This run uses the ASAP7 PDK with modified .lib files. The gates' delay, capacitance and power values were changed, so the results differ from those of the original ASAP7. The other PDK files (.lef, .gds, wire RC) are unchanged.

$ cat src/rtl/time_set_sequencer_if.sv
// Load bus between the time-set sequencer and the hour/minute/second counter chain.
// The sequencer (master) presents shadow_time and holds load_req until the counter
// (slave) answers with load_ack.
interface time_set_sequencer_if;
    logic        load_req;
    logic        load_ack;
    logic [23:0] shadow_time;

    modport master (
        output load_req,
        output shadow_time,
        input  load_ack
    );

    modport slave (
        input  load_req,
        input  shadow_time,
        output load_ack
    );
endinterface

$ cat src/rtl/time_set_sequencer.sv
// Keypad-driven time-set controller for the digital clock.
// Captures the live time into a shadow register, lets the user edit it digit by digit
// with per-position legality checks, then commits it over a load_req/load_ack handshake.
// Optional feature macro: SET_BLINK_EN adds BLINK_DIV and the blink_mask output that
// flashes the digit under the edit cursor.
module time_set_sequencer #(
    parameter logic [3:0] KEY_SET      = 4'd1,
    parameter logic [3:0] KEY_CANCEL   = 4'd12,
    parameter int         WRONG_CYCLES = 16,
    parameter int         ACK_TIMEOUT  = 255
`ifdef SET_BLINK_EN
    ,
    parameter int         BLINK_DIV    = 2**22
`endif
) (
    input  logic                        clk,
    input  logic                        reset,
    input  logic [3:0]                  key_value,
    input  logic                        key_flag,
    input  logic [3:0]                  hour_g,
    input  logic [3:0]                  hour_d,
    input  logic [3:0]                  minute_g,
    input  logic [3:0]                  minute_d,
    input  logic [3:0]                  second_g,
    input  logic [3:0]                  second_d,
    output logic                        set_active,
    output logic [2:0]                  cursor,
    output logic                        wrong_led,
`ifdef SET_BLINK_EN
    output logic [5:0]                  blink_mask,
`endif
    time_set_sequencer_if.master        load_bus
);

    localparam int WRONG_W = $clog2(WRONG_CYCLES + 1);
    localparam int ACK_W   = $clog2(ACK_TIMEOUT + 1);

    typedef enum logic [2:0] {
        S_IDLE,
        S_CAPTURE,
        S_EDIT,
        S_COMMIT,
        S_WAIT_ACK
    } state_t;

    state_t               state_q;
    state_t               state_d;
    logic                 key_flag_q;
    logic                 key_evt;
    logic                 is_set;
    logic                 is_cancel;
    logic                 digit_valid;
    logic [3:0]           digit_val;
    logic                 digit_legal;
    logic                 commit_ok;
    logic                 hour_ok;
    logic                 ack_expired;
    logic [2:0]           cursor_q;
    logic [23:0]          shadow_q;
    logic [WRONG_W-1:0]   wrong_cnt_q;
    logic [ACK_W-1:0]     ack_cnt_q;
    logic                 req_active;
    logic                 do_capture;
    logic                 do_write;
    logic                 cursor_inc;
    logic                 wrong_fire;

    // Keypad code to {valid, BCD value}; SET, CANCEL and unused codes are not digits.
    function automatic logic [4:0] decode_digit(input logic [3:0] code);
        case (code)
            4'd15:   return {1'b1, 4'd1};
            4'd14:   return {1'b1, 4'd2};
            4'd13:   return {1'b1, 4'd3};
            4'd11:   return {1'b1, 4'd4};
            4'd10:   return {1'b1, 4'd5};
            4'd9:    return {1'b1, 4'd6};
            4'd7:    return {1'b1, 4'd7};
            4'd6:    return {1'b1, 4'd8};
            4'd5:    return {1'b1, 4'd9};
            4'd2:    return {1'b1, 4'd0};
            default: return 5'd0;
        endcase
    endfunction

    assign key_evt                  = key_flag && !key_flag_q;
    assign is_set                   = key_evt && (key_value == KEY_SET);
    assign is_cancel                = key_evt && (key_value == KEY_CANCEL);
    assign {digit_valid, digit_val} = decode_digit(key_value);

    // A full time is legal when hours are 00..23 and minutes/seconds are 00..59.
    assign hour_ok   = ((shadow_q[23:20] <= 4'd1) && (shadow_q[19:16] <= 4'd9)) ||
                       ((shadow_q[23:20] == 4'd2) && (shadow_q[19:16] <= 4'd3));
    assign commit_ok = hour_ok &&
                       (shadow_q[15:12] <= 4'd5) && (shadow_q[11:8] <= 4'd9) &&
                       (shadow_q[7:4]   <= 4'd5) && (shadow_q[3:0]  <= 4'd9);

    assign ack_expired = (ack_cnt_q == ACK_W'(ACK_TIMEOUT - 1));

    // Per-position digit limit, judged against the digits already in the shadow.
    always_comb begin
        // NOTE: every always_comb output gets a default first so no path leaves it unassigned (no latch).
        digit_legal = 1'b1;
        case (cursor_q)
            3'd1, 3'd3: digit_legal = (digit_val <= 4'd5);
            3'd4:       digit_legal = (shadow_q[23:20] != 4'd2) || (digit_val <= 4'd3);
            3'd5:       digit_legal = (digit_val <= 4'd1) ||
                                      ((digit_val == 4'd2) && (shadow_q[19:16] <= 4'd3));
            default:    digit_legal = 1'b1;
        endcase
    end

    // FSM state register.
    always_ff @(posedge clk or negedge reset) begin
        // NOTE: sequential state uses non-blocking assignments so every flop samples pre-edge values.
        if (!reset) state_q <= S_IDLE;
        else        state_q <= state_d;
    end

    // FSM next-state logic; keys only matter in IDLE/EDIT, ack/timeout only in WAIT_ACK.
    always_comb begin
        state_d = state_q;
        case (state_q)
            S_IDLE:     if (is_set) state_d = S_CAPTURE;
            S_CAPTURE:  state_d = S_EDIT;
            S_EDIT: begin
                if (is_set && (cursor_q == 3'd5)) state_d = S_COMMIT;
                else if (is_cancel)               state_d = S_IDLE;
            end
            S_COMMIT:   state_d = commit_ok ? S_WAIT_ACK : S_EDIT;
            S_WAIT_ACK: if (load_bus.load_ack || ack_expired) state_d = S_IDLE;
            default:    state_d = S_IDLE;
        endcase
    end

    // FSM outputs and datapath strobes decoded from the current state.
    always_comb begin
        set_active = 1'b1;
        req_active = 1'b0;
        do_capture = 1'b0;
        do_write   = 1'b0;
        cursor_inc = 1'b0;
        wrong_fire = 1'b0;
        case (state_q)
            S_IDLE:     set_active = 1'b0;
            S_CAPTURE:  do_capture = 1'b1;
            S_EDIT: begin
                if (key_evt && digit_valid) begin
                    do_write   = digit_legal;
                    wrong_fire = !digit_legal;
                end
                cursor_inc = is_set && (cursor_q != 3'd5);
            end
            S_COMMIT:   wrong_fire = !commit_ok;
            S_WAIT_ACK: begin
                req_active = 1'b1;
                wrong_fire = !load_bus.load_ack && ack_expired;
            end
            default:    set_active = 1'b0;
        endcase
    end

    // Key edge detector: remembers last cycle's key_flag level.
    always_ff @(posedge clk or negedge reset) begin
        if (!reset) key_flag_q <= 1'b0;
        else        key_flag_q <= key_flag;
    end

    // Edit cursor: cleared on capture, advanced by SET while editing.
    always_ff @(posedge clk or negedge reset) begin
        if (!reset)          cursor_q <= 3'd0;
        else if (do_capture) cursor_q <= 3'd0;
        else if (cursor_inc) cursor_q <= cursor_q + 3'd1;
    end

    // Shadow time: loaded from the live counters, then patched one digit at a time.
    always_ff @(posedge clk or negedge reset) begin
        if (!reset) begin
            shadow_q <= 24'd0;
        end else if (do_capture) begin
            shadow_q <= {hour_g, hour_d, minute_g, minute_d, second_g, second_d};
        end else if (do_write) begin
            for (int i = 0; i < 6; i++) begin
                if (cursor_q == 3'(i)) shadow_q[i*4 +: 4] <= digit_val;
            end
        end
    end

    // Handshake timer: counts cycles spent waiting for load_ack.
    always_ff @(posedge clk or negedge reset) begin
        if (!reset)                      ack_cnt_q <= '0;
        else if (state_q != S_WAIT_ACK)  ack_cnt_q <= '0;
        else if (!ack_expired)           ack_cnt_q <= ack_cnt_q + ACK_W'(1);
    end

    // Error stretcher: each fire (re)loads the full lit duration.
    always_ff @(posedge clk or negedge reset) begin
        if (!reset)                wrong_cnt_q <= '0;
        else if (wrong_fire)       wrong_cnt_q <= WRONG_W'(WRONG_CYCLES);
        else if (wrong_cnt_q != 0) wrong_cnt_q <= wrong_cnt_q - WRONG_W'(1);
    end

    assign wrong_led            = (wrong_cnt_q != '0);
    assign cursor               = cursor_q;
    assign load_bus.load_req    = req_active;
    assign load_bus.shadow_time = shadow_q;

`ifdef SET_BLINK_EN
    localparam int BLINK_W = $clog2(BLINK_DIV + 1);

    logic [BLINK_W-1:0] blink_cnt_q;
    logic               blink_phase_q;

    // Blink divider: parked lit outside EDIT and restarted lit on every cursor move.
    always_ff @(posedge clk or negedge reset) begin
        if (!reset) begin
            blink_cnt_q   <= '0;
            blink_phase_q <= 1'b1;
        end else if ((state_q != S_EDIT) || cursor_inc) begin
            blink_cnt_q   <= '0;
            blink_phase_q <= 1'b1;
        end else if (blink_cnt_q == BLINK_W'(BLINK_DIV - 1)) begin
            blink_cnt_q   <= '0;
            blink_phase_q <= !blink_phase_q;
        end else begin
            blink_cnt_q   <= blink_cnt_q + BLINK_W'(1);
        end
    end

    // Only the digit under the cursor blinks, and only while editing.
    always_comb begin
        for (int i = 0; i < 6; i++) begin
            blink_mask[i] = (state_q != S_EDIT) || (cursor_q != 3'(i)) || blink_phase_q;
        end
    end
`endif

endmodule

$ cat src/flat_wrapper.sv
// flat-port wrapper written by rule: the top's interface ports become plain ports
module time_set_sequencer_flat 
#(
    parameter logic [3:0] KEY_SET      = 4'd1,
    parameter logic [3:0] KEY_CANCEL   = 4'd12,
    parameter int         WRONG_CYCLES = 16,
    parameter int         ACK_TIMEOUT  = 255

)
  (clk, reset, key_value, key_flag, hour_g, hour_d, minute_g, minute_d, second_g, second_d, set_active, cursor, wrong_led, load_bus_load_req, load_bus_shadow_time, load_bus_load_ack);
  time_set_sequencer_if load_bus_i ();
  input  logic clk;
  input  logic reset;
  input  logic [3:0] key_value;
  input  logic key_flag;
  input  logic [3:0] hour_g;
  input  logic [3:0] hour_d;
  input  logic [3:0] minute_g;
  input  logic [3:0] minute_d;
  input  logic [3:0] second_g;
  input  logic [3:0] second_d;
  output logic set_active;
  output logic [2:0] cursor;
  output logic wrong_led;
  output wire logic [$bits(load_bus_i.load_req)-1:0] load_bus_load_req;
  output wire logic [$bits(load_bus_i.shadow_time)-1:0] load_bus_shadow_time;
  input wire logic [$bits(load_bus_i.load_ack)-1:0] load_bus_load_ack;
  assign load_bus_load_req = load_bus_i.load_req;
  assign load_bus_shadow_time = load_bus_i.shadow_time;
  assign load_bus_i.load_ack = load_bus_load_ack;
  time_set_sequencer #(.KEY_SET(KEY_SET), .KEY_CANCEL(KEY_CANCEL), .WRONG_CYCLES(WRONG_CYCLES), .ACK_TIMEOUT(ACK_TIMEOUT)) u_core (.clk(clk), .reset(reset), .key_value(key_value), .key_flag(key_flag), .hour_g(hour_g), .hour_d(hour_d), .minute_g(minute_g), .minute_d(minute_d), .second_g(second_g), .second_d(second_d), .set_active(set_active), .cursor(cursor), .wrong_led(wrong_led), .load_bus(load_bus_i));
endmodule
$ cat config.mk
export PLATFORM = asap7
export DESIGN_NAME = time_set_sequencer_flat
export DESIGN_NICKNAME = d
export VERILOG_FILES = /design/src/rtl/time_set_sequencer_if.sv /design/src/rtl/time_set_sequencer.sv /design/src/flat_wrapper.sv
export SDC_FILE = /design/constraint.sdc
export NUM_CORES = 1
export LEC_CHECK = 0
export BUFFER_PORTS_ARGS = -buffer_cell BUFx2_ASAP7_75t_R
export CORE_UTILIZATION = 56
export CORNER = WC
export CTS_CLUSTER_SIZE = 20
export DETAILED_ROUTE_END_ITERATION = 8
export PLACE_DENSITY_LB_ADDON = 0.2
export SKIP_LAST_GASP = 1
export SLEW_MARGIN = 40
export SYNTH_ARGS = -nofsm -noshare
export SYNTH_HDL_FRONTEND = slang
export SYNTH_SLANG_ARGS = --single-unit
export WC_NLDM_LIB_FILES = /design/modified/asap7sc7p5t_AO_RVT_SS_nldm_211120.lib /design/modified/asap7sc7p5t_INVBUF_RVT_SS_nldm_220122.lib /design/modified/asap7sc7p5t_OA_RVT_SS_nldm_211120.lib /design/modified/asap7sc7p5t_SIMPLE_RVT_SS_nldm_211120.lib /design/modified/asap7sc7p5t_SEQ_RVT_SS_nldm_220123.lib
$ cat constraint.sdc
# times in ps, capacitances in fF
create_clock -name clk -period 560 [get_ports clk]
set_input_delay 84 -clock clk [delete_from_list [all_inputs] [get_ports clk]]
set_output_delay 84 -clock clk [all_outputs]
set_load 1 [all_outputs]
$ cat asap7_excerpts/config.mk
# From asap7/config.mk (excerpt)
# A value set with ?= is a default, which the design's own settings replace.
export DONT_USE_CELLS          = *x1p*_ASAP7* *xp*_ASAP7*
export DONT_USE_CELLS          += SDF* ICG*
export IO_PLACER_H             ?= M4
export IO_PLACER_V             ?= M5
export MIN_ROUTING_LAYER       ?= M2
export MIN_CLK_ROUTING_LAYER   ?= M4
export MAX_ROUTING_LAYER       ?= M7
$ cat asap7_excerpts/tech.lef
# From asap7/lef/asap7_tech_1x_201209.lef (excerpt)
LAYER M1
  TYPE ROUTING ;
  DIRECTION VERTICAL ;
  PITCH 0.036 ;
  WIDTH 0.018 ;
END M1
LAYER M2
  TYPE ROUTING ;
  DIRECTION HORIZONTAL ;
  WIDTH 0.018 ;
  PITCH 0.045 0.036 ;
END M2
LAYER M3
  TYPE ROUTING ;
  DIRECTION VERTICAL ;
  PITCH 0.036 ;
  WIDTH 0.018 ;
END M3
LAYER M4
  TYPE ROUTING ;
  DIRECTION HORIZONTAL ;
  PITCH 0.048 ;
  WIDTH 0.024 ;
END M4
LAYER M5
  TYPE ROUTING ;
  DIRECTION VERTICAL ;
  PITCH 0.048 ;
  WIDTH 0.024 ;
END M5
LAYER M6
  TYPE ROUTING ;
  DIRECTION HORIZONTAL ;
  PITCH 0.064 ;
  WIDTH 0.032 ;
END M6
LAYER M7
  TYPE ROUTING ;
  DIRECTION VERTICAL ;
  PITCH 0.064 ;
  WIDTH 0.032 ;
  TYPE ROUTING ;
  DIRECTION VERTICAL ;
END M7
# From asap7/lef/asap7sc7p5t_28_R_1x_220121a.lef (excerpt)
SITE asap7sc7p5t
  CLASS CORE ;
  SIZE 0.054 BY 0.270 ;
END asap7sc7p5t
$ cat asap7_excerpts/setRC.tcl
# From asap7/setRC.tcl (excerpt)
# Resistance in kohm and capacitance in fF, per um of wire. Final timing uses extracted values instead.
set_layer_rc -layer M2 -resistance 4.62311E-02 -capacitance 1.84542E-01
set_layer_rc -layer M3 -resistance 3.63251E-02 -capacitance 1.53955E-01
set_layer_rc -layer M4 -resistance 2.03083E-02 -capacitance 1.89434E-01
set_layer_rc -layer M5 -resistance 1.93005E-02 -capacitance 1.71593E-01
set_layer_rc -layer M6 -resistance 1.18619E-02 -capacitance 1.76146E-01
set_layer_rc -layer M7 -resistance 1.25311E-02 -capacitance 1.47030E-01
set_wire_rc -signal -resistance 3.23151E-02 -capacitance 1.73323E-01
set_wire_rc -clock -resistance 5.13971E-02 -capacitance 1.44549E-01
$ cat asap7_excerpts/modified/cells.lib
/* modified .lib: these are not the original PDK's values */
/* Excerpt of the modified library that the flow read. It holds, for a selection of cell families,
   the type with the most instances after synthesis (run 1). Some cells of the worst setup path
   after synthesis (run 1) are included. Delay tables are given for some arcs of that path, cut to
   the rows and columns near its slews and loads. Where several tables fit an arc's edges, the
   slowest sets its delay; tables that set no delay on this path are left out. Further tables are
   examples, with their first few index points only. Units and nominal conditions, the same in each
   file, are given once. Other cells, attributes and tables are omitted. */
/* /design/modified/asap7sc7p5t_AO_RVT_SS_nldm_211120.lib (modified) */
library (asap7sc7p5t_AO_RVT_SS_nldm_211120) {
  delay_model : table_lookup;
  capacitive_load_unit (1,ff);
  leakage_power_unit : "1pW";
  time_unit : "1ps";
  voltage_unit : "1V";
  input_threshold_pct_fall : 50;
  input_threshold_pct_rise : 50;
  nom_voltage : 0.63;
  output_threshold_pct_fall : 50;
  output_threshold_pct_rise : 50;
  slew_lower_threshold_pct_fall : 10;
  slew_lower_threshold_pct_rise : 10;
  slew_upper_threshold_pct_fall : 90;
  slew_upper_threshold_pct_rise : 90;
  lu_table_template (delay_template_7x7_x1) {
    variable_1 : input_net_transition;
    variable_2 : total_output_net_capacitance;
  }
  power_lut_template (power_template_7x7_x1) {
    variable_1 : input_transition_time;
    variable_2 : total_output_net_capacitance;
  }
  cell (AO21x1_ASAP7_75t_R) {
    area : 0.08748;
    leakage_power () {
      value : 1005.21;
    }
    pin (Y) {
      direction : output;
      function : "(A1 * A2) + (B)";
      max_capacitance : 46.08;
      timing () {
        related_pin : "A1";
        timing_sense : positive_unate;
        timing_type : combinational;
        cell_rise (delay_template_7x7_x1) {
          index_1 ("5, 10, 20");
          index_2 ("0.72, 1.44, 2.88");
          values ( \
            "20.8508, 25.2878, 33.4623", \
            "21.9178, 26.3574, 34.5307", \
            "23.9816, 28.3921, 36.5682" \
          );
        }
      }
      internal_power () {
        related_pin : "B";
        when : "(!A1 * !A2)";
        rise_power (power_template_7x7_x1) {
          index_1 ("5, 10, 20");
          index_2 ("0.72, 1.44");
          values ( \
            "0.132934, 0.137294", \
            "0.129083, 0.133612", \
            "0.122003, 0.126011" \
          );
        }
      }
    }
    pin (A1) {
      direction : input;
      capacitance : 0.746034;
    }
    pin (A2) {
      direction : input;
      capacitance : 0.765965;
    }
    pin (B) {
      direction : input;
      capacitance : 0.767254;
    }
  }
}
/* /design/modified/asap7sc7p5t_INVBUF_RVT_SS_nldm_220122.lib (modified) */
library (asap7sc7p5t_INVBUF_RVT_SS_nldm_211120) {
  lu_table_template (delay_template_7x7_x1) {
    variable_1 : input_net_transition;
    variable_2 : total_output_net_capacitance;
  }
  cell (BUFx2_ASAP7_75t_R) {
    area : 0.0729;
    leakage_power () {
      value : 1320.13;
    }
    pin (Y) {
      direction : output;
      function : "A";
      max_capacitance : 92.16;
      timing () {
        related_pin : "A";
        timing_sense : positive_unate;
        timing_type : combinational;
        cell_rise (delay_template_7x7_x1) {
          index_1 ("5, 10, 20");
          index_2 ("1.44, 2.88");
          values ( \
            "24.8952, 30.2989", \
            "26.8303, 32.2581", \
            "30.4949, 35.8738" \
          );
        }
      }
    }
    pin (A) {
      direction : input;
      capacitance : 0.5065;
    }
  }
  cell (INVx1_ASAP7_75t_R) {
    area : 0.04374;
    leakage_power () {
      value : 714.23;
    }
    pin (Y) {
      direction : output;
      function : "!A";
      max_capacitance : 46.08;
      timing () {
        related_pin : "A";
        timing_sense : negative_unate;
        timing_type : combinational;
        cell_rise (delay_template_7x7_x1) {
          index_1 ("5, 10");
          index_2 ("0.72, 1.44, 2.88");
          values ( \
            "8.84307, 13.0147, 21.252", \
            "10.4179, 14.6183, 22.8651" \
          );
        }
      }
    }
    pin (A) {
      direction : input;
      capacitance : 0.844998;
    }
  }
}
/* /design/modified/asap7sc7p5t_OA_RVT_SS_nldm_211120.lib (modified) */
library (asap7sc7p5t_OA_RVT_SS_nldm_211120) {
  lu_table_template (delay_template_7x7_x1) {
    variable_1 : input_net_transition;
    variable_2 : total_output_net_capacitance;
  }
  power_lut_template (power_template_7x7_x1) {
    variable_1 : input_transition_time;
    variable_2 : total_output_net_capacitance;
  }
  cell (OA211x2_ASAP7_75t_R) {
    area : 0.11664;
    pin (Y) {
      direction : output;
      function : "(A1 * B * C) + (A2 * B * C)";
      max_capacitance : 92.16;
      timing () {
        related_pin : "C";
        timing_sense : positive_unate;
        timing_type : combinational;
        when : "(A1 * !A2 * B)";
        cell_fall (delay_template_7x7_x1) {
          index_1 ("10, 20, 40, 80");
          index_2 ("2.88, 5.76");
          values ( \
            "69.4605, 80.6218", \
            "73.1819, 84.3649", \
            "81.0286, 92.1818", \
            "97.9219, 109.081" \
          );
        }
      }
    }
    pin (A1) {
      direction : input;
      capacitance : 0.624475;
    }
    pin (A2) {
      direction : input;
      capacitance : 0.664336;
    }
    pin (B) {
      direction : input;
      capacitance : 0.50362;
    }
    pin (C) {
      direction : input;
      capacitance : 0.517715;
    }
  }
  cell (OA21x2_ASAP7_75t_R) {
    area : 0.10206;
    leakage_power () {
      value : 2146.28;
    }
    pin (Y) {
      direction : output;
      function : "(A1 * B) + (A2 * B)";
      max_capacitance : 92.16;
      timing () {
        related_pin : "A1";
        timing_sense : positive_unate;
        timing_type : combinational;
        cell_fall (delay_template_7x7_x1) {
          index_1 ("10, 20");
          index_2 ("1.44, 2.88, 5.76");
          values ( \
            "41.352, 47.1727, 56.7263", \
            "43.8765, 49.7146, 59.2618" \
          );
        }
      }
      internal_power () {
        related_pin : "B";
        when : "(!A1 * A2)";
        rise_power (power_template_7x7_x1) {
          index_1 ("5, 10");
          index_2 ("1.44, 2.88, 5.76");
          values ( \
            "0.195469, 0.204055, 0.212056", \
            "0.192734, 0.201018, 0.209156" \
          );
        }
      }
    }
    pin (A1) {
      direction : input;
      capacitance : 0.707947;
    }
    pin (A2) {
      direction : input;
      capacitance : 0.749235;
    }
    pin (B) {
      direction : input;
      capacitance : 0.733619;
    }
  }
}
/* /design/modified/asap7sc7p5t_SIMPLE_RVT_SS_nldm_211120.lib (modified) */
library (asap7sc7p5t_SIMPLE_RVT_SS_nldm_211120) {
  lu_table_template (delay_template_7x7_x1) {
    variable_1 : input_net_transition;
    variable_2 : total_output_net_capacitance;
  }
  cell (AND2x2_ASAP7_75t_R) {
    area : 0.08748;
    pin (Y) {
      direction : output;
      function : "(A * B)";
      max_capacitance : 92.16;
      timing () {
        related_pin : "A";
        timing_sense : positive_unate;
        timing_type : combinational;
        cell_fall (delay_template_7x7_x1) {
          index_1 ("40, 80");
          index_2 ("1.44, 2.88");
          values ( \
            "54.1586, 60.2179", \
            "69.6835, 76.0433" \
          );
        }
      }
    }
    pin (A) {
      direction : input;
      capacitance : 0.438546;
    }
    pin (B) {
      direction : input;
      capacitance : 0.48058;
    }
  }
  cell (AND3x1_ASAP7_75t_R) {
    area : 0.08748;
    leakage_power () {
      value : 1085.62;
    }
    pin (Y) {
      direction : output;
      function : "(A * B * C)";
      max_capacitance : 46.08;
    }
    pin (A) {
      direction : input;
      capacitance : 0.537695;
    }
    pin (B) {
      direction : input;
      capacitance : 0.50091;
    }
    pin (C) {
      direction : input;
      capacitance : 0.500136;
    }
  }
  cell (NAND2x1_ASAP7_75t_R) {
    area : 0.08748;
    leakage_power () {
      value : 560.945;
    }
    pin (Y) {
      direction : output;
      function : "(!A) + (!B)";
      max_capacitance : 46.08;
      timing () {
        related_pin : "A";
        timing_sense : negative_unate;
        timing_type : combinational;
        cell_rise (delay_template_7x7_x1) {
          index_1 ("5, 10");
          index_2 ("0.72, 1.44, 2.88");
          values ( \
            "13.7375, 18.0935, 26.622", \
            "15.2465, 19.6399, 28.2037" \
          );
        }
      }
    }
    pin (A) {
      direction : input;
      capacitance : 1.09138;
    }
    pin (B) {
      direction : input;
      capacitance : 1.09084;
    }
  }
  cell (NOR2x1_ASAP7_75t_R) {
    area : 0.08748;
    leakage_power () {
      value : 757.417;
    }
    pin (Y) {
      direction : output;
      function : "(!A * !B)";
      max_capacitance : 46.08;
      timing () {
        related_pin : "A";
        timing_sense : negative_unate;
        timing_type : combinational;
        cell_rise (delay_template_7x7_x1) {
          index_1 ("5, 10, 20");
          index_2 ("0.72, 1.44");
          values ( \
            "17.4309, 23.2435", \
            "19.471, 25.3267", \
            "23.0027, 28.9023" \
          );
        }
      }
    }
    pin (A) {
      direction : input;
      capacitance : 1.05303;
    }
    pin (B) {
      direction : input;
      capacitance : 1.07033;
    }
  }
  cell (OR3x1_ASAP7_75t_R) {
    area : 0.08748;
    leakage_power () {
      value : 1213.76;
    }
    pin (Y) {
      direction : output;
      function : "(A) + (B) + (C)";
      max_capacitance : 46.08;
    }
    pin (A) {
      direction : input;
      capacitance : 0.58213;
    }
    pin (B) {
      direction : input;
      capacitance : 0.541557;
    }
    pin (C) {
      direction : input;
      capacitance : 0.542109;
    }
  }
  cell (OR4x1_ASAP7_75t_R) {
    area : 0.10206;
    pin (Y) {
      direction : output;
      function : "(A) + (B) + (C) + (D)";
      max_capacitance : 46.08;
      timing () {
        related_pin : "D";
        timing_sense : positive_unate;
        timing_type : combinational;
        cell_fall (delay_template_7x7_x1) {
          index_1 ("10, 20");
          index_2 ("0.72, 1.44");
          values ( \
            "48.6445, 53.9446", \
            "50.1522, 55.4592" \
          );
        }
      }
    }
    pin (A) {
      direction : input;
      capacitance : 0.587227;
    }
    pin (B) {
      direction : input;
      capacitance : 0.540473;
    }
    pin (C) {
      direction : input;
      capacitance : 0.536204;
    }
    pin (D) {
      direction : input;
      capacitance : 0.556443;
    }
  }
  cell (TIEHIx1_ASAP7_75t_R) {
    area : 0.04374;
    leakage_power () {
      value : 1.12852;
    }
    pin (H) {
      direction : output;
      function : "1";
    }
  }
  cell (XOR2x2_ASAP7_75t_R) {
    area : 0.16038;
    leakage_power () {
      value : 1744.51;
    }
    pin (Y) {
      direction : output;
      function : "(A * !B) + (!A * B)";
      max_capacitance : 92.16;
      timing () {
        related_pin : "A";
        timing_sense : positive_unate;
        timing_type : combinational;
        when : "!B";
        cell_rise (delay_template_7x7_x1) {
          index_1 ("5, 10");
          index_2 ("1.44, 2.88");
          values ( \
            "45.6792, 54.1223", \
            "47.6934, 56.1184" \
          );
        }
      }
    }
    pin (A) {
      direction : input;
      capacitance : 0.906563;
    }
    pin (B) {
      direction : input;
      capacitance : 0.964237;
    }
  }
}
/* /design/modified/asap7sc7p5t_SEQ_RVT_SS_nldm_220123.lib (modified) */
library (asap7sc7p5t_SEQ_RVT_SS_nldm_220123) {
  lu_table_template (delay_template_7x7) {
    variable_1 : input_net_transition;
    variable_2 : total_output_net_capacitance;
  }
  power_lut_template (passive_power_template_7x1) {
    variable_1 : input_transition_time;
  }
  cell (DFFASRHQNx1_ASAP7_75t_R) {
    area : 0.37908;
    leakage_power () {
      value : 2923.2;
    }
    pin (QN) {
      direction : output;
      function : "IQN";
      max_capacitance : 46.08;
      timing () {
        related_pin : "CLK";
        timing_sense : non_unate;
        timing_type : rising_edge;
        cell_fall (delay_template_7x7) {
          index_1 ("5, 10");
          index_2 ("0.72, 1.44, 2.88, 5.76");
          values ( \
            "87.5764, 97.7713, 113.244, 135.644", \
            "89.5734, 99.7912, 115.268, 137.652" \
          );
        }
      }
    }
    pin (CLK) {
      direction : input;
      capacitance : 0.468701;
      internal_power () {
        when : "(!D * !RESETN * !SETN * !QN)";
        rise_power (passive_power_template_7x1) {
          index_1 ("5, 10");
          values ( \
            "0.312034, 0.309723" \
          );
        }
      }
    }
    pin (D) {
      direction : input;
      capacitance : 0.570036;
    }
    pin (RESETN) {
      direction : input;
      capacitance : 0.760347;
    }
    pin (SETN) {
      direction : input;
      capacitance : 1.10852;
    }
    ff (IQN,IQNN) {
      clear : "!SETN";
      clocked_on : "CLK";
      next_state : "!D";
      preset : "!RESETN";
    }
  }
}
The following results are with the modified .lib, not the original.
* Cells and area after synthesis (run 1), for the excerpt's cell types
** Instances and area
- DFFASRHQNx1 :: number 44, total area 16.680 um2
- INVx1 :: number 36, total area 1.575 um2
- AO21x1 :: number 34, total area 2.974 um2
- AND3x1 :: number 22, total area 1.925 um2
- OA21x2 :: number 21, total area 2.143 um2
- NAND2x1 :: number 17, total area 1.487 um2
- NOR2x1 :: number 15, total area 1.312 um2
- OR3x1 :: number 13, total area 1.137 um2
- AND2x2 :: number 8, total area 0.700 um2
- OR4x1 :: number 7, total area 0.714 um2
- BUFx2 :: number 7, total area 0.510 um2
- XOR2x2 :: number 4, total area 0.642 um2
- OA211x2 :: number 4, total area 0.467 um2
- TIEHIx1 :: number 1, total area 0.044 um2
- other types (19) :: number 54, total area 6.474 um2
- total :: number 287, total area 38.783 um2

* Worst setup path after synthesis (run 1), arc by arc
Ideal clock, no wire load.
** Launch
- Kind :: flip-flop to flip-flop
- Clock arrival at the launching flip-flop :: 0.0 ps
** Arcs
- DFFASRHQNx1 :: arc CLK -> QN, edge in and out rise -> fall, input transition 0.0 ps, load capacitance 2.04 fF, cell delay 102.2 ps, output arrival 102.2 ps
- AND2x2 :: arc A -> Y, edge in and out fall -> fall, input transition 55.8 ps, load capacitance 0.95 fF, cell delay 58.2 ps, output arrival 160.4 ps
- AND5x1 :: arc E -> Y, edge in and out fall -> fall, input transition 18.5 ps, load capacitance 0.71 fF, cell delay 49.8 ps, output arrival 210.2 ps
- OA21x2 :: arc A1 -> Y, edge in and out fall -> fall, input transition 18.3 ps, load capacitance 1.29 fF, cell delay 42.8 ps, output arrival 253.1 ps
- OR4x1 :: arc D -> Y, edge in and out fall -> fall, input transition 18.8 ps, load capacitance 1.35 fF, cell delay 54.6 ps, output arrival 307.7 ps
- OA211x2 :: arc C -> Y, edge in and out fall -> fall, input transition 25.4 ps, load capacitance 3.98 fF, cell delay 79.6 ps, output arrival 387.3 ps
- AND2x2 :: arc A -> Y, edge in and out fall -> fall, input transition 40.9 ps, load capacitance 0.56 fF, cell delay 50.8 ps, output arrival 438.1 ps
** End of the path
- Arrival time :: 438.1 ps
- Data required time :: 546.5 ps
- Slack :: 108.4 ps

The following results are with the modified .lib, not the original.
==> results of run 1 <==
## path summary, 6_finish.rpt
kind / start / endpoint / slack, ps / cells past startpoint
worst min register to register: u_core.wrong_cnt_q[4] / u_core.wrong_cnt_q[4] / 106 / 1
worst max register to register: u_core.state_q[2] / u_core.load_bus.shadow_time[21] / 57 / 5
worst min-delay path: reset / u_core.load_bus.shadow_time[23] / 1 / 1
worst max-delay path: u_core.wrong_cnt_q[0] / wrong_led / 24 / 4
max in group asynchronous: reset / u_core.ack_cnt_q[0] / 425 / 2
min in group clk: minute_g[3] / u_core.load_bus.shadow_time[15] / 8 / 2
## cell families after synthesis
logic type | synth area share [%]
AND/OR/NAND/NOR | 25.00
AO/OA/AOI/OAI | 20.49
buffers and inverters | 8.459
flip-flops | 43.01
XOR/XNOR | 2.932
other | 0.1128
## stage by stage
step	hold slack (ps)	utilization, %	setup WS, ps	total power [uW]	instance area (um2)
final	1.392	69.52	24.47	422.1	46.52
after global routing	0.7903	69.52	4.961	434.7	46.52
after CTS	2.755	69.41	25.51	421.6	46.45
after detailed placement	93.98	68.47	41.07	384.3	45.82
after global placement	93.64	68.45	49.84	381.7	45.81
after floorplan	53.21	-	108.4	338.0	40.66
## state kept, by name (all words and copies together) (netlist names)
name,count
u_core.load_bus.shadow_time,24
u_core.ack_cnt_q,8
u_core.wrong_cnt_q,5
u_core.cursor,3
u_core.state_q,3
u_core.key_flag_q,1
## cells in the mapped netlist
master        n  area (um2)
AND4x1        7      0.7144
BUFx2         7      0.5103
XNOR2x2       2      0.3208
DFFASRHQNx1  44       16.68
AO32x1        7      0.8165
OAI21x1       3      0.3499
BUFx6f        4      0.5832
AND5x1        2      0.2333
XNOR2x1       1      0.1750
OA22x2        1      0.1458
OR3x1        13       1.137
XOR2x2        4      0.6415
AOI211x1      2      0.3499
TIEHIx1       1     0.04374
NAND2x1      17       1.487
INVx2         2      0.1166
OA211x2       4      0.4666
AO21x1       34       2.974
AND2x2        8      0.6998
NAND3x1       1      0.1604
OA21x2       21       2.143
NOR2x2        1      0.1458
BUFx3         3      0.2624
AOI21x1       6      0.6998
NOR2x1       15       1.312
OR2x2         4      0.3499
OR4x1         7      0.7144
INVx1        36       1.575
BUFx4f        2      0.2333
AND3x4        1      0.2041
AND3x1       22       1.925
OR5x1         4      0.4666
AND2x4        1      0.1458
## per-layer routing
metal  share of wire [%]  vias to the layer above  global-route usage, %
M7                     0                        -                      0
M6                     0                        0                      0
M5                   4.1                        0                  2.960
M4                    10                       44                  2.732
M3                    49                      201                  18.36
M2                    37                     1613                  21.62
M1                     -                     1150                      -
## power groups by stage
stage	Combinational, uW	Sequential (uW)	Clock [uW]
6_report	207	175	39.9
2_1_floorplan	164	174	0
3_5_place_dp	207	178	0
4_1_cts	207	175	39.5
3_3_place_gp	204	177	0
5_1_grt	216	177	42.0
## final cells by class
type                            count  share of cell area, %
Tap cell                           60                  3.761
Clock inverter                      2                 0.2507
Multi-Input combinational cell    188                  40.36
Inverter                           38                  3.635
Clock buffer                        6                 0.9401
Tie cell                           44                  4.137
Timing Repair Buffer               70                  11.06
Sequential cell                    44                  35.85
## critical path, delay by kind of cell (launching register included)
kind	cells	cell delay [ps]
simple gates	3	184
flops	1	142
buf+inv	1	39
==> flow_summary.toml, run 1 <==
[clocking]
clkLatencyLatePin_ps = 87
hold_buffers = 1
numCtsBuffers = 5
htree_levels = 2
cts_setup_buffers = 0
cts_tree = "done"
cts_resized = 0
clkSlewWorstSetupHoldPaths_ps = 71
clock-sinks = 44
root_buffer = "BUFx2"
cts_buffer_depth = 2

[power]
p_switching_uw = 138.7
power.internal_uw = 283.1
sequentialPowerShare_pct = 41.4
clock_power_share_pct = 9.4
sw_frac_of_total_pct = 32.85
ir_worst_vdd_uv = 2278
p_comb_share_pct = 49.1
power_density_nw_per_um2 = 9072
leakagePower_uw = 0.3237

[final_layout]
drive_gt1_share_pct = 32.40
num-fill-cells = 418
final_cells = 452
multi_input_area_um2 = 18.78
regArea_um2 = 16.68
area_delta_synth_final_pct = 19.96
num_antenna_cells = 0
most-common-layout-cells = "73 x BUFx2, 44 x DFFASRHQNx1, 44 x TIEHIx1"
finalNetCount = 423
final_common_cell = "BUFx2"

[routing]
wl_m4_um = 81
firstDrtPassIters = 4
post-route-drc-count = 0
vias_per_cell = 6.655
wl_m2_um = 293
dr_total_vias = 3008
drt_iter0_drc = 77
routed-wl-m3_um = 388
wl_per_cell_um = 1.763
drt-total-wl_um = 797
antenna_left = 0

[sta]
fin_tns_setup_ps = 0
clock-skew-final_ps = 10.11
hold_viol = 0
setup_violations = 0
fmax_mhz = 1867
post-route-period-util_pct = 95.63
maxSlewViolCount = 0
min_period_ps = 535.5
rsz0062_at_grt = "false"
slew_headroom_pct = 51.27
worstMarginPinSlew_ps = 155.9

[die]
ioPinCount = 62
core_area_um2 = 66.92
start_util_pct = 57.95
die_y_um = 10.32
die_area_um2 = 106.5
die-width_um = 10.32
std_cell_rows = 30

[critical_path]
critPathArrivalTime_ps = 452
critPathSlowestCell = "DFFASRHQNx1"
crit_path_end_kind = "primary output"
critPathMaxStageDelay_ps = 142
path_cells = "AND3x1 > AND2x2 > NAND2x1 > BUFx2"
crit_type = "reg2out"
cp-start-kind = "register"
required_ps = 476
crit_fanout = 5

[hold_path]
hp-class = "in2async"

[grt]
grt-ovfl-total = 0
grt_use_total_pct = 9.347
grt_max_degree = 32
grt_pass1_wl_um = 1305
grt_pass1_vias = 2819

[synth]
synthesis.area_um2 = 38.78
ys_seq_elements = 44
synthCells = 287
seq_area_frac_synth_pct = 43.01
ys_warn_count = 1
ys_types = 33
syn_avg_cell_area_um2 = 0.1351

[outcome]
run_status = "finished clean"

[placed_design]
gp_congestion = 0.5230
dp.cells = 442
io_buffers = 61
hpwlAfterDp_um = 610.7

[job]
maxCapViolCount = 0
Power figures use the tool's default switching activity.
==> inputs of run 2 (changes only) <==
--- a/config.mk
+++ b/config.mk
@@ -5,11 +5,13 @@
 export SDC_FILE = /design/constraint.sdc
 export NUM_CORES = 1
 export LEC_CHECK = 0
+export ABC_AREA = 1
 export BUFFER_PORTS_ARGS = -buffer_cell BUFx2_ASAP7_75t_R
-export CORE_UTILIZATION = 56
+export CORE_UTILIZATION = 57
 export CORNER = WC
 export CTS_CLUSTER_SIZE = 20
 export DETAILED_ROUTE_END_ITERATION = 8
+export GPL_TIMING_DRIVEN = 0
 export PLACE_DENSITY_LB_ADDON = 0.2
 export SKIP_LAST_GASP = 1
 export SLEW_MARGIN = 40
The following results are with the modified .lib, not the original.
==> flow_summary.toml, run 2 <==
[power]
power_density_nw_per_um2 = 7964
ir_worst_vdd_uv = 1778
power.internal_uw = 257.4
p_switching_uw = 163.5
clock_power_share_pct = 9.1
p_total_uw = 421.3
p_comb_share_pct = 54.3
leakagePower_uw = 0.3805
sequentialPowerShare_pct = 36.6
sw_frac_of_total_pct = 38.80

[clocking]
clkLatencyLatePin_ps = 89
cts_buffer_depth = 2
clkSlewWorstSetupHoldPaths_ps = 69
htree_levels = 2
cts_resized = 0
numCtsBuffers = 5
root_buffer = "BUFx2"
cts_tree = "done"
clock-sinks = 44

[final_layout]
final_common_cell = "NAND2x1"
finalNetCount = 513
fin_util_pct = 69.98
area_delta_synth_final_pct = 19.54
largest_reg_flops = 24
stdcell_area_um2 = 52.90
num_antenna_cells = 0
num-fill-cells = 460
drive_gt1_share_pct = 21.62
most-common-layout-cells = "96 x NAND2x1, 68 x BUFx2, 65 x INVx1"

[synth]
synthesis.area_um2 = 44.25
ys_types = 29
ys_seq_elements = 44
synthCells = 371
yosysTopAreaCell = "DFFASRHQNx1"
synth_area_leaders = "DFFASRHQNx1 38%, NAND2x1 19%, AO21x1 6.7%"
ys_warn_count = 1
synth_top_cell_area_share_pct = 37.69
synthFlopType = "DFFASRHQNx1"
seq_area_frac_synth_pct = 37.69
synth_common_cells = "96 x NAND2x1, 65 x INVx1, 44 x DFFASRHQNx1"
syn_avg_cell_area_um2 = 0.1193
async_reset_ff_share_pct = 100.0
synth_most_common_cell = "NAND2x1"

[critical_path]
crit_path_end_kind = "primary output"
crit-reg2reg-launch = "u_core.cursor[1]"
crit_type = "reg2out"
crit_fanout = 5
startpoint = "u_core.state_q[0]"
cp-start-kind = "register"
required_ps = 476
critPathArrivalTime_ps = 438

[routing]
post-route-drc-count = 0
firstDrtPassIters = 3
wl_m4_um = 101
dr_total_vias = 3462
drt-total-wl_um = 890
drt_iter0_drc = 40
wl_per_cell_um = 1.633
wl_m2_um = 295
antenna_left = 0
routed-wl-m3_um = 454
vias_per_cell = 6.352

[grt]
grt.m3_usage_pct = 20.92
grt_use_total_pct = 9.898
grt_pass1_vias = 3323
use_m4_pct = 3.387
grt_pass1_wl_um = 1451
grt-ovfl-total = 0
grt_max_degree = 45
m2_usage_pct = 20.76
grt.busiest_layer = "M3"

[outcome]
run_status = "finished clean"

[placed_design]
io_buffers = 59
hpwlAfterDp_um = 703.6
gp_congestion = 0.5406
place_area_um2 = 52.33

[sta]
hold_viol = 0
fin_tns_setup_ps = 0
post-route-period-util_pct = 93.30
fmax_mhz = 1914
hold_ws_ps = 9.657
slew_headroom_pct = 45.88
rsz0062_at_grt = "false"
clock-skew-final_ps = 10.28
min_period_ps = 522.5
worstMarginPinSlew_ps = 173.2
setup_violations = 0
maxSlewViolCount = 0

[job]
maxCapViolCount = 0

[hold_path]
min_from = "key_flag"
hp-class = "in2reg"

[die]
die_y_um = 10.81
die_area_um2 = 116.9
start_util_pct = 58.54
die-width_um = 10.81
std_cell_rows = 32
ioPinCount = 62
core_area_um2 = 75.58
run 2: cell count changes after synthesis, moves of 5 or more:
cell	before	now
AND3x1	22	17
AND4x1	7	2
AO32x1	7	2
AOI21x1	6	20
INVx1	36	65
NAND2x1	17	96
NOR2x1	15	10
OA21x2	21	8
OAI21x1	3	8
OR3x1	13	26
OR4x1	7	1
run 2: worst max-delay path: stages (launching register included):
cell	delay (ps)
DFFASRHQNx1	147
NAND2x1	46
INVx1	25
NAND2x1	33
INVx1	24
OR3x1	40
BUFx2	32
run 2: path summary, 6_finish.rpt:
check                                                  end  slack (ps)  cells past startpoint
setup / recovery                                set_active          38                      6
hold / removal                           u_core.key_flag_q          10                      2
setup reg to reg           u_core.load_bus.shadow_time[17]          54                      8
hold reg to reg            u_core.load_bus.shadow_time[12]         111                      3
max in group asynchronous                 u_core.cursor[0]         494                      1
min in group asynchronous   u_core.load_bus.shadow_time[4]          10                      1
run 2: layer usage:
metal,vias up,part of all wire [%]
M4,41,11
M1,1344,-
M7,-,0
M6,0,0
M5,0,4.3
M2,1846,33
M3,231,51
run 2: final cells by class:
cell class | instances | area [um2] | share of cell area [%]
Multi-Input combinational cell | 242 | 23.14 | 43.74
Sequential cell | 44 | 16.68 | 31.53
Timing Repair Buffer | 60 | 4.403 | 8.324
Inverter | 72 | 3.281 | 6.202
Tie cell | 44 | 1.925 | 3.638
Tap cell | 64 | 1.866 | 3.528
Buffer | 12 | 1.108 | 2.095
Clock buffer | 5 | 0.3645 | 0.6891
Clock inverter | 2 | 0.1312 | 0.2481
run 2: repair_timing:
item | 4_1_cts | 5_1_grt
setup buffers | 0 | 0
endpoints found under the hold margin | 1 | 0
hold buffers | 1 | 0
run 2: logic make-up after synthesis:
kind of cell / after synthesis / synth area share [%]
AND/OR/NAND/NOR: 162 / 32.72
flip-flops: 44 / 37.69
AO/OA/AOI/OAI: 79 / 19.21
buffers and inverters: 84 / 9.918
other: 1 / 0.09885
XOR/XNOR: 1 / 0.3624
run 2: per-stage QoR:
step | std cells | setup slack, ps
2_1_floorplan | 414 | 112.5
3_5_place_dp | 537 | 68.77
6_report | 545 | 37.53
4_1_cts | 545 | 41.71
3_3_place_gp | 537 | 74.15
5_1_grt | 545 | 24.07
run 2: power groups by stage:
stage,Clock [uW],Combinational [uW],Sequential (uW)
2_1_floorplan,0,175,155
3_3_place_gp,0,226,156
3_5_place_dp,0,228,157
4_1_cts,38.7,229,154
5_1_grt,40.6,239,156
6_report,38.4,229,154
==> inputs of run 3 (changes only) <==
--- a/config.mk
+++ b/config.mk
@@ -13,6 +13,7 @@
 export DETAILED_ROUTE_END_ITERATION = 8
 export GPL_TIMING_DRIVEN = 0
 export PLACE_DENSITY_LB_ADDON = 0.2
+export SETUP_SLACK_MARGIN = 10.0
 export SKIP_LAST_GASP = 1
 export SLEW_MARGIN = 40
 export SYNTH_ARGS = -nofsm -noshare
==> constraint.sdc (replaced) <==
# times in ps, capacitances in fF
create_clock -name clk -period 560 [get_ports clk]
set_input_delay 56 -clock clk [delete_from_list [all_inputs] [get_ports clk]]
set_output_delay 56 -clock clk [all_outputs]
set_load 1 [all_outputs]
The following results are with the modified .lib, not the original.
==> flow_summary.toml, run 3 (synthesis results as in run 2) <==
[outcome]
run_status = "finished clean"

[grt]
grt_pass1_vias = 3333
grt_max_degree = 45
grt_pass1_wl_um = 1453
grt-ovfl-total = 0
grt_use_total_pct = 9.911

[routing]
firstDrtPassIters = 3
routed-wl-m3_um = 456
antenna_left = 0
dr_total_vias = 3475
wl_m4_um = 98
post-route-drc-count = 0
wl_per_cell_um = 1.625
vias_per_cell = 6.330
drt-total-wl_um = 892
wl_m2_um = 298
drt_iter0_drc = 38

[sta]
hold_ws_ps = 5.068
maxSlewViolCount = 0
fmax_mhz = 1981
slew_headroom_pct = 45.91
worstMarginPinSlew_ps = 173.1
fin_tns_setup_ps = 0
min_period_ps = 504.8
setup_violations = 0
hold_viol = 0
clock-skew-final_ps = 10.25
rsz0062_at_grt = "false"
post-route-period-util_pct = 90.14

[die]
ioPinCount = 62
start_util_pct = 58.54
die_y_um = 10.81
die-width_um = 10.81
core_area_um2 = 75.58
std_cell_rows = 32
die_area_um2 = 116.9

[clocking]
clkSlewWorstSetupHoldPaths_ps = 69
numCtsBuffers = 5
cts_tree = "done"
clock-sinks = 44
cts_buffer_depth = 2
cts_setup_buffers = 0
htree_levels = 2
clkLatencyLatePin_ps = 88
root_buffer = "BUFx2"
cts_resized = 0

[critical_path]
required_ps = 620
crit_fanout = 6
critPathMaxStageDelay_ps = 140
path_cells = "NAND2x1 > OR3x1 > AO21x1 > INVx2 > OAI21x1 > AOI21x1 > NAND2x1 > NAND2x1"
critPathArrivalTime_ps = 564
reg2reg_depth = 8
cpMostUsedCell = "NAND2x1"
critPathSlowestCell = "DFFASRHQNx1"
crit_type = "reg2reg"
crit_path_end_kind = "register"
cp-start-kind = "register"

[power]
power_density_nw_per_um2 = 7929
ir_worst_vdd_uv = 1778
leakagePower_uw = 0.3832

[final_layout]
area_delta_synth_final_pct = 20.20
num_antenna_cells = 0
drive_gt1_share_pct = 22.27
final_common_cell = "NAND2x1"
most-common-layout-cells = "96 x NAND2x1, 72 x BUFx2, 65 x INVx1"
largest_reg_flops = 24
num-fill-cells = 461
multi_input_area_um2 = 23.14
regArea_um2 = 16.68
finalNetCount = 517

[placed_design]
hpwlAfterDp_um = 703.6
gp_congestion = 0.5406
io_buffers = 59

[hold_path]
hp-class = "in2async"

[job]
maxCapViolCount = 0
==> run 3: changes by cell type in the layout (fill, tap and decap cells not counted), sizes merged <==
cell	before	now
BUF	77	81
==> run 3: area by class of cell <==
class	count	area share, %
Sequential cell	44	31.36
Tie cell	44	3.618
Inverter	72	6.168
Buffer	12	2.083
Multi-Input combinational cell	242	43.50
Tap cell	64	3.509
Clock buffer	5	0.6853
Timing Repair Buffer	64	8.827
Clock inverter	2	0.2467
==> run 3: power breakdown <==
group	leakage, uW	total, uW	switching (uW)	internal (uW)
Sequential	0.0640	154	18.6	135
Clock	0.00509	38.4	25.6	12.8
Combinational	0.314	229	119	110
==> run 3: timing repair <==
item,in CTS,in global routing
endpoints found under the setup margin,0,0
hold endpoints to repair,45,2
hold buffers,3,2
==> run 3: metal layers <==
metal | track usage [%] | vias up | part of all wire [%]
M1 | - | 1352 | -
M2 | 20.76 | 1862 | 33
M3 | 20.97 | 220 | 51
M4 | 3.387 | 41 | 11
M5 | 3.111 | 0 | 4.3
M6 | 0 | 0 | 0
M7 | 0 | - | 0
==> run 3: final timing paths <==
kind | from | end | slack [ps]
worst max-delay path | u_core.state_q[0] | u_core.load_bus.shadow_time[2] | 55
worst min register to register | u_core.load_bus.shadow_time[12] | u_core.load_bus.shadow_time[12] | 110
worst max register to register | u_core.state_q[0] | u_core.load_bus.shadow_time[2] | 55
min in group clk | minute_d[2] | u_core.load_bus.shadow_time[10] | 5
worst min-delay path | reset | u_core.load_bus.shadow_time[4] | 5
max in group asynchronous | reset | u_core.cursor[0] | 498
==> run 3: metrics by stage <==
| step | total power (uW) | utilization (%) | area [um2] | cells | setup slack (ps) |
|---|---|---|---|---|---|
| detailed placement | 385.6 | 69.23 | 52.33 | 537 | 68.77 |
| CTS | 422.5 | 70.18 | 53.04 | 547 | 55.92 |
| floorplan | 330.0 | - | 46.13 | 414 | 112.5 |
| finish | 421.7 | 70.37 | 53.19 | 549 | 55.24 |
| global route | 436.1 | 70.37 | 53.19 | 549 | 40.80 |
| global placement | 382.4 | 69.19 | 52.30 | 537 | 74.15 |
==> run 3: critical path, delay by kind of cell (launching register included) <==
kind,cells,cell delay [ps]
AO/OA/AOI/OAI,3,172
buffers and inverters,1,34
flip-flops,1,140
AND/OR/NAND/NOR,4,124
